<file path="src/rtl/y86_pkg.sv">
// y86_pkg: shared Y86-64 icode, register ID, status and writeback FSM definitions
package y86_pkg;
    localparam logic [3:0] I_HALT   = 4'h0;
    localparam logic [3:0] I_NOP    = 4'h1;
    localparam logic [3:0] I_RRMOVQ = 4'h2;
    localparam logic [3:0] I_IRMOVQ = 4'h3;
    localparam logic [3:0] I_RMMOVQ = 4'h4;
    localparam logic [3:0] I_MRMOVQ = 4'h5;
    localparam logic [3:0] I_OPQ    = 4'h6;
    localparam logic [3:0] I_JXX    = 4'h7;
    localparam logic [3:0] I_CALL   = 4'h8;
    localparam logic [3:0] I_RET    = 4'h9;
    localparam logic [3:0] I_PUSHQ  = 4'hA;
    localparam logic [3:0] I_POPQ   = 4'hB;
    localparam logic [3:0] RSP      = 4'h4;
    localparam logic [3:0] RNONE    = 4'hF;
    localparam logic [2:0] S_AOK    = 3'd1;
    localparam logic [2:0] S_HLT    = 3'd2;
    localparam logic [2:0] S_ADR    = 3'd3;
    localparam logic [2:0] S_INS    = 3'd4;
    typedef enum logic {RUN, STOP} wb_state_t;
endpackage

</file>
<file path="src/rtl/wb_dst_sel.sv">
// wb_dst_sel: combinational writeback destination selection
// Ports: icode, rA, rB, cnd in; dstE (valE target), dstM (valM target) out, RNONE when unused.
module wb_dst_sel
    import y86_pkg::*;
(
    input  logic [3:0] icode,
    input  logic [3:0] rA,
    input  logic [3:0] rB,
    input  logic       cnd,
    output logic [3:0] dstE,
    output logic [3:0] dstM
);
    always_comb begin
        dstE = (icode == I_RRMOVQ) ? (cnd ? rB : RNONE) :
               (icode == I_IRMOVQ || icode == I_OPQ) ? rB :
               (icode == I_CALL || icode == I_RET || icode == I_PUSHQ || icode == I_POPQ) ? RSP :
               RNONE;
        dstM = (icode == I_MRMOVQ || icode == I_POPQ) ? rA : RNONE;
    end
endmodule

</file>
<file path="src/rtl/writeback_regfile.sv">
// writeback_regfile: Y86-64 writeback stage with 15-entry register file, stop FSM and retire counter
// Ports: clk, rst (async high); wb_en, icode, rA, rB, cnd, valE, valM, stat in;
//        rax..r14 register contents, halted, stat_out, retired out.
module writeback_regfile
    import y86_pkg::*;
#(
    parameter int WIDTH = 64,
    parameter int CNT_W = 32
) (
    input  logic             clk,
    input  logic             rst,
    input  logic             wb_en,
    input  logic [3:0]       icode,
    input  logic [3:0]       rA,
    input  logic [3:0]       rB,
    input  logic             cnd,
    input  logic [WIDTH-1:0] valE,
    input  logic [WIDTH-1:0] valM,
    input  logic [2:0]       stat,
    output logic [WIDTH-1:0] rax,
    output logic [WIDTH-1:0] rcx,
    output logic [WIDTH-1:0] rdx,
    output logic [WIDTH-1:0] rbx,
    output logic [WIDTH-1:0] rsp,
    output logic [WIDTH-1:0] rbp,
    output logic [WIDTH-1:0] rsi,
    output logic [WIDTH-1:0] rdi,
    output logic [WIDTH-1:0] r8,
    output logic [WIDTH-1:0] r9,
    output logic [WIDTH-1:0] r10,
    output logic [WIDTH-1:0] r11,
    output logic [WIDTH-1:0] r12,
    output logic [WIDTH-1:0] r13,
    output logic [WIDTH-1:0] r14,
    output logic             halted,
    output logic [2:0]       stat_out,
    output logic [CNT_W-1:0] retired
);
    logic [WIDTH-1:0] rf [15];
    logic [3:0]       dstE, dstM;
    wb_state_t        state;

    wb_dst_sel u_sel (.icode(icode), .rA(rA), .rB(rB), .cnd(cnd), .dstE(dstE), .dstM(dstM));

    always_ff @(posedge clk or posedge rst) begin
        if (rst) begin
            for (int i = 0; i < 15; i++) rf[i] <= '0;
            retired  <= '0;
            halted   <= 1'b0;
            stat_out <= S_AOK;
            state    <= RUN;
        end else if (wb_en && state == RUN) begin
            if (stat == S_AOK) begin
                retired <= retired + CNT_W'(1);
                // popq %rsp: E is suppressed so the loaded value lands
                if (dstE != RNONE && dstE != dstM) rf[dstE] <= valE;
                if (dstM != RNONE) rf[dstM] <= valM;
            end else begin
                state    <= STOP;
                halted   <= 1'b1;
                stat_out <= stat;
            end
        end
    end

    assign rax = rf[0];
    assign rcx = rf[1];
    assign rdx = rf[2];
    assign rbx = rf[3];
    assign rsp = rf[4];
    assign rbp = rf[5];
    assign rsi = rf[6];
    assign rdi = rf[7];
    assign r8  = rf[8];
    assign r9  = rf[9];
    assign r10 = rf[10];
    assign r11 = rf[11];
    assign r12 = rf[12];
    assign r13 = rf[13];
    assign r14 = rf[14];
endmodule

</file>
<file path="config.mk">
export PLATFORM = ihp-sg13g2
export DESIGN_NAME = writeback_regfile
export DESIGN_NICKNAME = d
export VERILOG_FILES = /design/src/rtl/y86_pkg.sv /design/src/rtl/wb_dst_sel.sv /design/src/rtl/writeback_regfile.sv
export SDC_FILE = /design/constraint.sdc
export NUM_CORES = 2
export LEC_CHECK = 0
export BUFFER_PORTS_ARGS = -buffer_cell sg13g2_buf_4
export CAP_MARGIN = 20
export CORE_MARGIN = 24
export CORE_UTILIZATION = 35
export CTS_CLUSTER_SIZE = 7
export DETAILED_ROUTE_END_ITERATION = 10
export PLACE_DENSITY = 0.65
export SLEW_MARGIN = 20
export SYNTH_ARGS = -nofsm -noshare
export SYNTH_HDL_FRONTEND = slang
export SYNTH_HIERARCHICAL = 1
export SYNTH_SLANG_ARGS = --single-unit
</file>
<file path="constraint.sdc">
create_clock -name clk -period 48.5 [get_ports clk]
set_clock_uncertainty 0.1 [all_clocks]
set_input_delay 7.275 -clock clk [delete_from_list [all_inputs] [get_ports clk]]
set_output_delay 7.275 -clock clk [all_outputs]
set_load 0.005 [all_outputs]
</file>
<file path="ihp-sg13g2_excerpts/config.mk">
# Excerpt of ihp-sg13g2/config.mk
# The design's config.mk overrides what is set with ?=.
export DONT_USE_CELLS += \
sg13g2_lgcp_1 \
sg13g2_sighold \
sg13g2_slgcp_1 \
sg13g2_dfrbp_2
export IO_PLACER_V ?= Metal2
export IO_PLACER_H ?= Metal3
export MIN_ROUTING_LAYER    ?= Metal2
export MAX_ROUTING_LAYER    ?= Metal5
</file>
<file path="ihp-sg13g2_excerpts/tech.lef">
# Excerpt of ihp-sg13g2/lef/sg13g2_tech.lef
LAYER Metal1
  TYPE ROUTING ;
  DIRECTION HORIZONTAL ;
  PITCH 0.42 ;
  WIDTH 0.16 ;
END Metal1
LAYER Metal2
  TYPE ROUTING ;
  DIRECTION VERTICAL ;
  PITCH 0.48 ;
  WIDTH 0.20 ;
END Metal2
LAYER Metal3
  TYPE ROUTING ;
  DIRECTION HORIZONTAL ;
  PITCH 0.42 ;
  WIDTH 0.20 ;
END Metal3
LAYER Metal4
  TYPE ROUTING ;
  DIRECTION VERTICAL ;
  PITCH 0.48 ;
  WIDTH 0.20 ;
END Metal4
LAYER Metal5
  TYPE ROUTING ;
  DIRECTION HORIZONTAL ;
  PITCH 0.42 ;
  WIDTH 0.20 ;
END Metal5
# Excerpt of ihp-sg13g2/lef/sg13g2_stdcell.lef
SITE CoreSite
  CLASS CORE ;
  SIZE 0.48 BY 3.78 ;
END CoreSite
</file>
<file path="ihp-sg13g2_excerpts/setRC.tcl">
# Excerpt of ihp-sg13g2/setRC.tcl
# Resistance in kohm and capacitance in pF, per um of wire. Final timing uses extracted values instead.
set_layer_rc -layer Metal2 -resistance 2.53519E-03 -capacitance 1.69121E-04
set_layer_rc -layer Metal3 -resistance 1.54329E-03 -capacitance 1.82832E-04
set_layer_rc -layer Metal4 -resistance 6.31424E-04 -capacitance 1.66454E-04
set_layer_rc -layer Metal5 -resistance 6.84051E-04 -capacitance 8.57431E-05
set_wire_rc -signal -resistance 2.07259E-03 -capacitance 1.73072E-04
set_wire_rc -clock -resistance 2.48603E-03 -capacitance 1.44812E-04
</file>
<file path="ihp-sg13g2_excerpts/cells.lib">
/* An excerpt, not the whole library; the values are those that the flow read. Cells: for some kinds
   of gate, the type with the most instances after synthesis. It also covers part of the worst setup
   path after layout. Some of that path's arcs have their delay table, with only the index points
   near the path's slews and loads. Other cells, attributes and tables are omitted. */
/* ihp-sg13g2/lib/sg13g2_stdcell_typ_1p20V_25C.lib */
library (sg13g2_stdcell_typ_1p20V_25C) {
  delay_model : table_lookup;
  capacitive_load_unit (1,pf);
  leakage_power_unit : "1pW";
  time_unit : "1ns";
  voltage_unit : "1V";
  nom_temperature : 25;
  nom_voltage : 1.2;
  operating_conditions (sg13g2_stdcell_typ_1p20V_25C) {
    process : 1;
    temperature : 25;
    voltage : 1.2;
  }
  lu_table_template (TIMING_DELAY_7x7ds1) {
    variable_1 : input_net_transition;
    variable_2 : total_output_net_capacitance;
  }
  cell (sg13g2_a22oi_1) {
    area : 10.8486;
    cell_leakage_power : 138.865;
    pin (Y) {
      direction : "output";
      function : "!((A1*A2)+(B1*B2))";
      max_capacitance : 0.3;
    }
    pin (A1) {
      direction : "input";
      capacitance : 0.00310361;
    }
    pin (A2) {
      direction : "input";
      capacitance : 0.00309569;
    }
    pin (B1) {
      direction : "input";
      capacitance : 0.00303787;
    }
    pin (B2) {
      direction : "input";
      capacitance : 0.00301539;
    }
  }
  cell (sg13g2_buf_1) {
    area : 7.2576;
    pin (X) {
      direction : "output";
      function : "A";
      max_capacitance : 0.3;
      timing () {
        related_pin : "A";
        timing_sense : positive_unate;
        timing_type : combinational;
        cell_fall (TIMING_DELAY_7x7ds1) {
          index_1 ("0.0186, 0.0966, 0.174, 0.3294, 0.6408");
          index_2 ("0.001, 0.0234, 0.039, 0.0648");
          values ( \
            "0.0526983, 0.107891, 0.142774, 0.200168", \
            "0.0854813, 0.142136, 0.177085, 0.234525", \
            "0.105421, 0.163464, 0.198522, 0.256115", \
            "0.132725, 0.194589, 0.229552, 0.287209", \
            "0.16867, 0.237272, 0.27227, 0.32979" \
          );
        }
      }
    }
    pin (A) {
      direction : "input";
      capacitance : 0.00226339;
    }
  }
  cell (sg13g2_buf_4) {
    area : 14.5152;
    pin (X) {
      direction : "output";
      function : "A";
      max_capacitance : 1.2;
      timing () {
        related_pin : "A";
        timing_sense : positive_unate;
        timing_type : combinational;
        cell_rise (TIMING_DELAY_7x7ds1) {
          index_1 ("0.0186, 0.0966");
          index_2 ("0.001, 0.0936, 0.156");
          values ( \
            "0.0708627, 0.146472, 0.190494", \
            "0.112562, 0.189354, 0.233147" \
          );
        }
      }
    }
    pin (A) {
      direction : "input";
      capacitance : 0.00370215;
    }
  }
  cell (sg13g2_dfrbpq_1) {
    area : 48.9888;
    cell_leakage_power : 510.516;
    pin (Q) {
      direction : "output";
      function : "IQ";
      max_capacitance : 0.3;
    }
    pin (CLK) {
      direction : "input";
      capacitance : 0.00276968;
    }
    pin (D) {
      direction : "input";
      capacitance : 0.00141962;
    }
    pin (RESET_B) {
      direction : "input";
      capacitance : 0.00508666;
    }
    ff (IQ,IQN) {
      clear : "RESET_B'";
      clocked_on : "CLK";
      next_state : "D";
    }
  }
  cell (sg13g2_nand2_1) {
    area : 7.2576;
    cell_leakage_power : 81.2456;
    pin (Y) {
      direction : "output";
      function : "!(A*B)";
      max_capacitance : 0.3;
    }
    pin (A) {
      direction : "input";
      capacitance : 0.00288593;
    }
    pin (B) {
      direction : "input";
      capacitance : 0.00297812;
    }
  }
  cell (sg13g2_nand3_1) {
    area : 9.072;
    pin (Y) {
      direction : "output";
      function : "!(A*B*C)";
      max_capacitance : 0.3;
      timing () {
        related_pin : "B";
        timing_sense : negative_unate;
        timing_type : combinational;
        cell_fall (TIMING_DELAY_7x7ds1) {
          index_1 ("0.174, 0.3294");
          index_2 ("0.0648, 0.108, 0.18");
          values ( \
            "0.504202, 0.761771, 1.19054", \
            "0.569884, 0.82877, 1.25777" \
          );
        }
      }
    }
    pin (A) {
      direction : "input";
      capacitance : 0.00287977;
    }
    pin (B) {
      direction : "input";
      capacitance : 0.00300949;
    }
    pin (C) {
      direction : "input";
      capacitance : 0.00297917;
    }
  }
  cell (sg13g2_nor2b_1) {
    area : 9.072;
    pin (Y) {
      direction : "output";
      function : "!(A+!B_N)";
      max_capacitance : 0.3;
      timing () {
        related_pin : "B_N";
        timing_sense : positive_unate;
        timing_type : combinational;
        cell_rise (TIMING_DELAY_7x7ds1) {
          index_1 ("0.0186, 0.0966");
          index_2 ("0.0234, 0.039, 0.0648");
          values ( \
            "0.203199, 0.292994, 0.441362", \
            "0.236985, 0.327056, 0.475574" \
          );
        }
      }
    }
    pin (A) {
      direction : "input";
      capacitance : 0.00292348;
    }
    pin (B_N) {
      direction : "input";
      capacitance : 0.00226593;
    }
  }
  cell (sg13g2_o21ai_1) {
    area : 9.072;
    cell_leakage_power : 126.64;
    pin (Y) {
      direction : "output";
      function : "!((A1+A2)*B1)";
      max_capacitance : 0.3;
      timing () {
        related_pin : "A1";
        timing_sense : negative_unate;
        timing_type : combinational;
        cell_rise (TIMING_DELAY_7x7ds1) {
          index_1 ("0.0186, 0.0966, 0.174, 0.3294");
          index_2 ("0.001, 0.0234");
          values ( \
            "0.0668415, 0.223627", \
            "0.0953483, 0.256032", \
            "0.113884, 0.283765", \
            "0.14018, 0.334521" \
          );
        }
      }
    }
    pin (A1) {
      direction : "input";
      capacitance : 0.00337155;
    }
    pin (A2) {
      direction : "input";
      capacitance : 0.0033406;
    }
    pin (B1) {
      direction : "input";
      capacitance : 0.00320963;
    }
  }
}
</file>
Word-level counts from Yosys, hierarchy flattened
Cells that the tools add are included.
{ "classes": {"order_cmp": 4, "add_sub_neg": 1, "reduce_logical": 11, "n_mux": 15, "bitwise": 4, "eq_ne": 12} }
{ "op_table": {"columns": ["operator", "n"], "rows": [
  ["960-bit two-way mux", 4],
  ["960-bit bitwise mux", 2],
  ["64-bit demux with 4-bit select", 2],
  ["64-bit two-way mux", 2],
  ["32-bit by 1-bit adder with 32-bit output (second input constant)", 1],
  ["4-bit two-way mux", 5],
  ["4-bit equality test (second input constant)", 4],
  ["5-bit greater-or-equal comparator (second input constant)", 2],
  ["5-bit by 1-bit < comparator with 1-bit output (second input constant)", 2],
  ["4-bit inverter with 5-bit output", 2],
  ["4-bit by 2-bit equality test with 1-bit output (second input constant)", 2],
  ["4-bit by 3-bit equality test with 1-bit output (second input constant)", 2],
  ["4-bit inequality test (second input constant)", 2],
  ["1-bit logical OR", 5],
  ["1-bit logical AND", 4],
  ["4-bit inequality test", 1],
  ["2-bit AND reduction", 2],
  ["3-bit by 1-bit equality test with 1-bit output (second input constant)", 1],
  ["1-bit inverter", 2]
]} }
{ "totals": {"register_bits": 996} }

Logic depth before layout (Yosys ltp)
{ "logic_depth": {"word_depth": 18, "mapped_depth": 13} }

Hierarchy
The synthesis kept the hierarchy.
{ "modules_own_cells": {"columns": ["mod", "cells_per_inst", "n_inst", "seq_area_each_um2", "area_each_um2"], "rows": [
  ["writeback_regfile", 4785, 1, 48792.8, 85252.6],
  ["wb_dst_sel", 22, 1, 0.0, 217.7]
]} }

Least setup slack after synthesis
No wires, ideal clock.
{ "synth_path": {"kind": "input to register", "startpoint": "input port icode[0]", "endpoint": "register rf (netlist bit r12[0])", "setup_slack_ps": 39830, "arrival_time_ps": 8441, "setup_time_ps": 128, "path_stages": 13, "n_path_buf": 5, "path_cell_list": "nor2b_1 a22oi_1 or2_1 buf_8 and2_1 buf_1 and2_1 buf_2 nor4_2 buf_4 buf_8 a22oi_1 o21ai_1"} }
{ "synth_rtl": {"columns": ["element", "line_no", "text"], "rows": [
  ["start, declared", "writeback_regfile.sv:13", "input logic [3:0] icode,"],
  ["4-bit by 3-bit equality test with 1-bit output or 4-bit equality test (tied branches)", "wb_dst_sel.sv:18", "dstM = (icode == I_MRMOVQ || icode == I_POPQ) ? rA : RNONE;"],
  ["1-bit logical OR *", "wb_dst_sel.sv:18", null],
  ["4-bit two-way mux *", "wb_dst_sel.sv:18", null],
  ["net dstM[2]", "writeback_regfile.sv:40", "logic [3:0] dstE, dstM;"],
  ["4-bit inverter with 5-bit output (not written as such) or 4-bit inequality test (tied branches)", "writeback_regfile.sv:57, writeback_regfile.sv:56", null],
  ["5-bit greater-or-equal comparator (not written as such) (tied with other cells)", "writeback_regfile.sv:57", "if (dstM != RNONE) rf[dstM] <= valM;"],
  ["1-bit logical AND (not written as such) or 960-bit two-way mux (tied branches)", "writeback_regfile.sv:57, writeback_regfile.sv:56", null],
  ["64-bit two-way mux (not written as such) or 960-bit two-way mux (tied branches)", "writeback_regfile.sv:57, writeback_regfile.sv:53", null],
  ["64-bit demux with 4-bit select or 960-bit two-way mux (tied branches)", "writeback_regfile.sv:57, writeback_regfile.sv:52", null],
  ["960-bit bitwise mux", "writeback_regfile.sv:57", null],
  ["960-bit two-way mux *", "writeback_regfile.sv:57", null],
  ["end signal, assigned by index", "writeback_regfile.sv:56", "if (dstE != RNONE && dstE != dstM) rf[dstE] <= valE;"],
  ["end signal, assigned by index", "writeback_regfile.sv:57", null],
  ["end, declared", "writeback_regfile.sv:39", "logic [WIDTH-1:0] rf [15];"]
]} }
The timed path passes the listed nets; every way through them passes the cells marked *. The select of a mux whose other input is x is not followed.
A chain may end at the register's enable or synchronous reset.

Worst setup path after layout
{ "layout_path": {"startpoint": "input port wb_en", "endpoint": "register rf (netlist bit rbp[3])"} }
{ "layout_via": {"elab_chain_cells": 2} }
{ "layout_lines": {"columns": ["element", "line_no", "text"], "rows": [
  ["start, declared", "writeback_regfile.sv:12", "input logic wb_en,"],
  ["1-bit logical AND", "writeback_regfile.sv:52", "end else if (wb_en && state == RUN) begin"],
  ["2-bit AND reduction (no source line)", null, null]
]} }
Every way passes these cells.

The excerpt's cells in the synthesized netlist
{ "synth_cell_usage": {"columns": ["lib_cell", "n", "area_um2"], "rows": [
  ["dfrbpq_1", 996, 48792.8],
  ["a22oi_1", 977, 10599.1],
  ["nand2_1", 911, 6611.7],
  ["o21ai_1", 902, 8182.9],
  ["buf_1", 276, 2003.1],
  ["buf_4", 132, 1916.0],
  ["nor2b_1", 13, 117.9],
  ["nand3_1", 10, 90.7],
  ["types not in the excerpt (22)", 590, 7156.0],
  ["all cells", 4807, 85470.3]
]} }

Worst setup path after layout, arc by arc
Extracted parasitics: loads include the wires, and delays are computed at the effective capacitance, not at the whole load.
{ "layout_launch": {"kind": "input to register", "port_arrival_ns": 7.2750} }
{ "layout_path_arcs": {"columns": ["lib_cell", "arc", "edges", "wire_delay_in_ns", "input_transition_ns", "fanout", "load_pF", "arc_delay_ns", "t_out_ns"], "rows": [
  ["buf_4", "A -> X", "rise -> rise", 0.0000, 0.0001, 3, 0.0188, 0.0754, 7.3504],
  ["nor2b_1", "B_N -> Y", "rise -> rise", 0.0004, 0.0342, 8, 0.0361, 0.2829, 7.6337],
  ["nand3_1", "B -> Y", "rise -> fall", 0.0006, 0.3071, 8, 0.0675, 0.5735, 8.2078],
  ["buf_1", "A -> X", "fall -> fall", 0.0027, 0.5715, 8, 0.0394, 0.2633, 8.4738],
  ["buf_1", "A -> X", "fall -> fall", 0.0006, 0.1312, 7, 0.0315, 0.1696, 8.6439],
  ["buf_1", "A -> X", "fall -> fall", 0.0002, 0.1038, 8, 0.0458, 0.1937, 8.8379],
  ["buf_1", "A -> X", "fall -> fall", 0.0011, 0.1468, 5, 0.0232, 0.1552, 8.9942],
  ["buf_1", "A -> X", "fall -> fall", 0.0004, 0.0796, 8, 0.0397, 0.1707, 9.1653],
  ["buf_1", "A -> X", "fall -> fall", 0.0008, 0.1279, 5, 0.0324, 0.1702, 9.3364],
  ["buf_1", "A -> X", "fall -> fall", 0.0005, 0.1065, 8, 0.0375, 0.1762, 9.5131],
  ["buf_1", "A -> X", "fall -> fall", 0.0006, 0.1216, 8, 0.0491, 0.2057, 9.7193],
  ["buf_1", "A -> X", "fall -> fall", 0.0014, 0.1568, 6, 0.0293, 0.1717, 9.8924],
  ["buf_1", "A -> X", "fall -> fall", 0.0004, 0.0975, 8, 0.0383, 0.1752, 10.0680],
  ["buf_1", "A -> X", "fall -> fall", 0.0005, 0.1239, 8, 0.0361, 0.1777, 10.2462],
  ["buf_1", "A -> X", "fall -> fall", 0.0008, 0.1178, 8, 0.0360, 0.1760, 10.4230],
  ["o21ai_1", "A1 -> Y", "fall -> rise", 0.0003, 0.1171, 1, 0.0041, 0.1229, 10.5462]
]} }
{ "layout_capture": {"arrival_time_ns": 10.5462, "t_required_ns": 48.6777, "setup_slack_ns": 38.1315} }

==> out/qor.json <==
{
  "setup_path": {
    "crit_path_max_fanout": 8,
    "startpoint_type": "input port",
    "required_time_at_the_endpoint_of_the_critical_path_ns": 48.68,
    "worst_path_most_repeated_cell": "buf_1",
    "crit_path_start": "wb_en",
    "timing.critical_path.slowest_stage_cell": "nand3_1",
    "reg2reg_setup_slack_ns": 44.85,
    "timing.setup.critical_path_class": "in -> reg",
    "worst-endpoint-arrival_ns": 10.55,
    "end_kind": "register",
    "slowest_delay_ns": 0.57,
    "crit_chain": "buf_4 -> nor2b_1 -> nand3_1 -> buf_1 -> buf_1 -> buf_1 -> buf_1 -> buf_1 -> buf_1 -> buf_1 -> buf_1 -> buf_1 -> buf_1 -> buf_1 -> buf_1 -> o21ai_1",
    "regToRegStartpoint": "state",
    "worst-path-buf-inv": 13,
    "cpLargestDelayFamily": "buffers and inverters"
  },
  "finish": {
    "insertedDiodeCount": 0,
    "mostFrequentLayoutCells": "buf_4 (1,142), dfrbpq_1 (996), a22oi_1 (977), nand2_1 (911)",
    "final.fill_count": 13891,
    "most_common_cell_after_layout_fill_and_taps_aside": "buf_4",
    "drive_above_1_share_pct": 21.6,
    "area_growth_pct": 28.6,
    "layout.cell_area.non_filler_mm2": 0.110,
    "layout.nets": 6474,
    "finish.utilization_pct": 45.3
  },
  "placed_design": {
    "detailedPlacementHpwl_um": 276000,
    "port_buffers": 1142,
    "globalplace.congestion": 0.636,
    "placed_cell_area_mm2": 0.101
  },
  "power_and_ir_drop": {
    "vdd_ir_drop_max_uv": 1170,
    "power-per-cell-area_mw_per_mm2": 19.3,
    "power.switching_uw": 352,
    "share_seq_of_total_power_pct": 52.8,
    "intPower_uw": 1760,
    "swShare_pct": 16.6,
    "p_leak_uw": 9.21,
    "comb_power_share_pct": 3.9,
    "fin_total_pwr_uw": 2120,
    "clock_power_share_pct": 43.3
  },
  "clock_tree": {
    "cts_setup_buffers": 0,
    "count_of_hold_buffers_inserted_by_post_cts_repair": 0,
    "cts_made_buffers": 192,
    "tritoncts_num_sinks": 996,
    "tritoncts": "done",
    "ctsLongestPathBuffers": 4,
    "post_cts_resize_count": 0,
    "clk_pin_slew_ns": 0.02,
    "htree_num_levels": 5,
    "cts_root_buffer": "buf_16",
    "insertion_delay_ns": 0.45
  },
  "timing": {
    "fanout_violations": 1,
    "final_period_minus_worst_setup_slack_ns": 10.37,
    "finalCritPeriodShare_pct": 21.4,
    "tightest_slew_ns": 1.13,
    "tns_ns": 0,
    "final_hold_viol_count": 0,
    "worst_hold_slack_ns": 0.183,
    "slew_viol_final": 0,
    "report.final.setup_viol": 0,
    "maxSlewHeadroom_pct": 55.1,
    "grt_setup_unrepaired": "no",
    "max_freq_mhz": 96.4
  },
  "logic_synthesis": {
    "synth.top_cells.by_area": "dfrbpq_1 (57%), a22oi_1 (12%), o21ai_1 (9.6%)",
    "synth.top_cell.area_share_pct": 57.1,
    "netlist_instances": 4807,
    "seq_area_frac_synth_pct": 57.1,
    "dominantRegCellSynth": "dfrbpq_1",
    "cell_area_after_synthesis_mm2": 0.0855,
    "synth_cell_types": 30,
    "syn_nets": 4954,
    "yosys_warnings": 4,
    "postSynthRegisterBits": 996,
    "syn_avg_cell_area_um2": 17.8,
    "yosys.area.top_type": "dfrbpq_1"
  },
  "detailed_routing": {
    "drc_errors": 0,
    "wl_per_cell_um": 53.6,
    "viasPerCell": 7.38,
    "drt_iter0_markers": 4242,
    "number_of_optimization_iterations_in_the_first_detailed_route_pass": 5,
    "detail-route-antenna-nets": 0,
    "drt_wl_total_um": 340000,
    "via_count": 46815
  },
  "floorplan": {
    "die_h_um": 542,
    "die-area_mm2": 0.294,
    "initial_utilization_pct": 35.2,
    "fp.coreArea_mm2": 0.243,
    "die_w_um": 542,
    "floorplan.io_pins": 1143,
    "tapCellCount": 0,
    "fp-row-count": 130
  },
  "global_routing": {
    "grt_pass1_wl_um": 454000,
    "globalRouteOverflowTotal": 0,
    "grt_antenna_before_repair": 1,
    "first_global_vias": 45879,
    "grt_use_total_pct": 14.3,
    "grt_max_degree": 17
  },
  "min_path": {
    "path_class_of_the_lowest_slack_min_delay_path": "reg -> reg",
    "min-delay-start": "r12[40]"
  },
  "outcome": {
    "violations_in_the_final_reports": "max-fanout violations",
    "status": "complete, but fails checks"
  },
  "flow_run": {
    "max_cap_violations": 0
  }
}
-- power by group through the flow --
stage	Clock, uW	Combinational [uW]	Sequential (uW)
after global placement	0	78.5	1130
after floorplan	0	38.0	1190
after global routing	939	86.3	1120
final	920	82.0	1120
after detailed placement	0	79.4	1130
after CTS	907	79.7	1120
-- through the flow --
| step | instances | setup WS, ns |
|---|---|---|
| 4_1_cts | 6341 | 38.25 |
| 6_report | 6341 | 38.13 |
| 2_1_floorplan | 4807 | 24.24 |
| 5_1_grt | 6341 | 37.91 |
| 3_3_place_gp | 6133 | 37.84 |
| 3_5_place_dp | 6133 | 37.71 |
-- worst paths after layout --
kind                                end  cells after the start
worst max-delay path             rbp[3]                     16
worst min-delay path            r12[40]                      2
worst max register to register   rbp[3]                     15
worst min register to register  r12[40]                      2
max in group asynchronous       r14[42]                     13
min in group asynchronous        rdx[6]                      2
-- cell type report --
type	instances	area (um^2)	area share (%)
Clock buffer	208	9430	8.58
Inverter	10	54.4	0.0495
Multi-Input combinational cell	3083	28600	26.0
Sequential cell	996	48800	44.4
Timing Repair Buffer	2044	23100	21.0
-- synthesized netlist by cell type, types with 2 or more instances --
master,count
xnor2_1,25
nor2_2,5
nand2_1,911
and4_1,4
nand2b_1,10
nor3_1,10
nor4_1,2
xor2_1,7
nand3_1,10
a21o_1,65
buf_8,94
inv_1,10
buf_1,276
dfrbpq_1,996
nor2_1,79
or2_1,20
nand4_1,14
o21ai_1,902
nor2b_1,13
nor4_2,8
buf_2,216
nand2b_2,3
a22oi_1,977
and2_1,13
buf_4,132
-- tightest hold or removal path: stages, from the launching register on --
cell	delay (ns)
dfrbpq_1	0.18
nand2_1	0.04
o21ai_1	0.04
-- layer usage --
metal	part of all wire, %	wire [um]	vias up	track usage [%]
Metal2	42	142000	23221	29.5
Metal4	5.9	20100	171	0.923
Metal5	0.87	2960	-	0.279
Metal1	-	-	20972	-
Metal3	51	174000	2451	26.5
-- flip-flops by register name, summed over array words and instances, names as in the netlist --
| signal | cells |
|---|---|
| r10 | 64 |
| r11 | 64 |
| r12 | 64 |
| r13 | 64 |
| r14 | 64 |
| r8 | 64 |
| r9 | 64 |
| rax | 64 |
| rbp | 64 |
| rbx | 64 |
| rcx | 64 |
| rdi | 64 |
| rdx | 64 |
| rsi | 64 |
| rsp | 64 |
| retired | 32 |
| stat_out | 3 |
| state | 1 |
-- logic make-up (layout without fill, tap and decap cells) --
logic type             count (synthesis)  count (layout)  synth area share [%]
AND/OR/NAND/NOR                     1107            1107                  9.89
flip-flops                           996             996                  57.1
buffers and inverters                728            2262                  9.54
AO/OA/AOI/OAI                       1944            1944                  22.9
XOR/XNOR                              32              32                 0.543
Note: power is estimated with default switching activity, not from simulation.
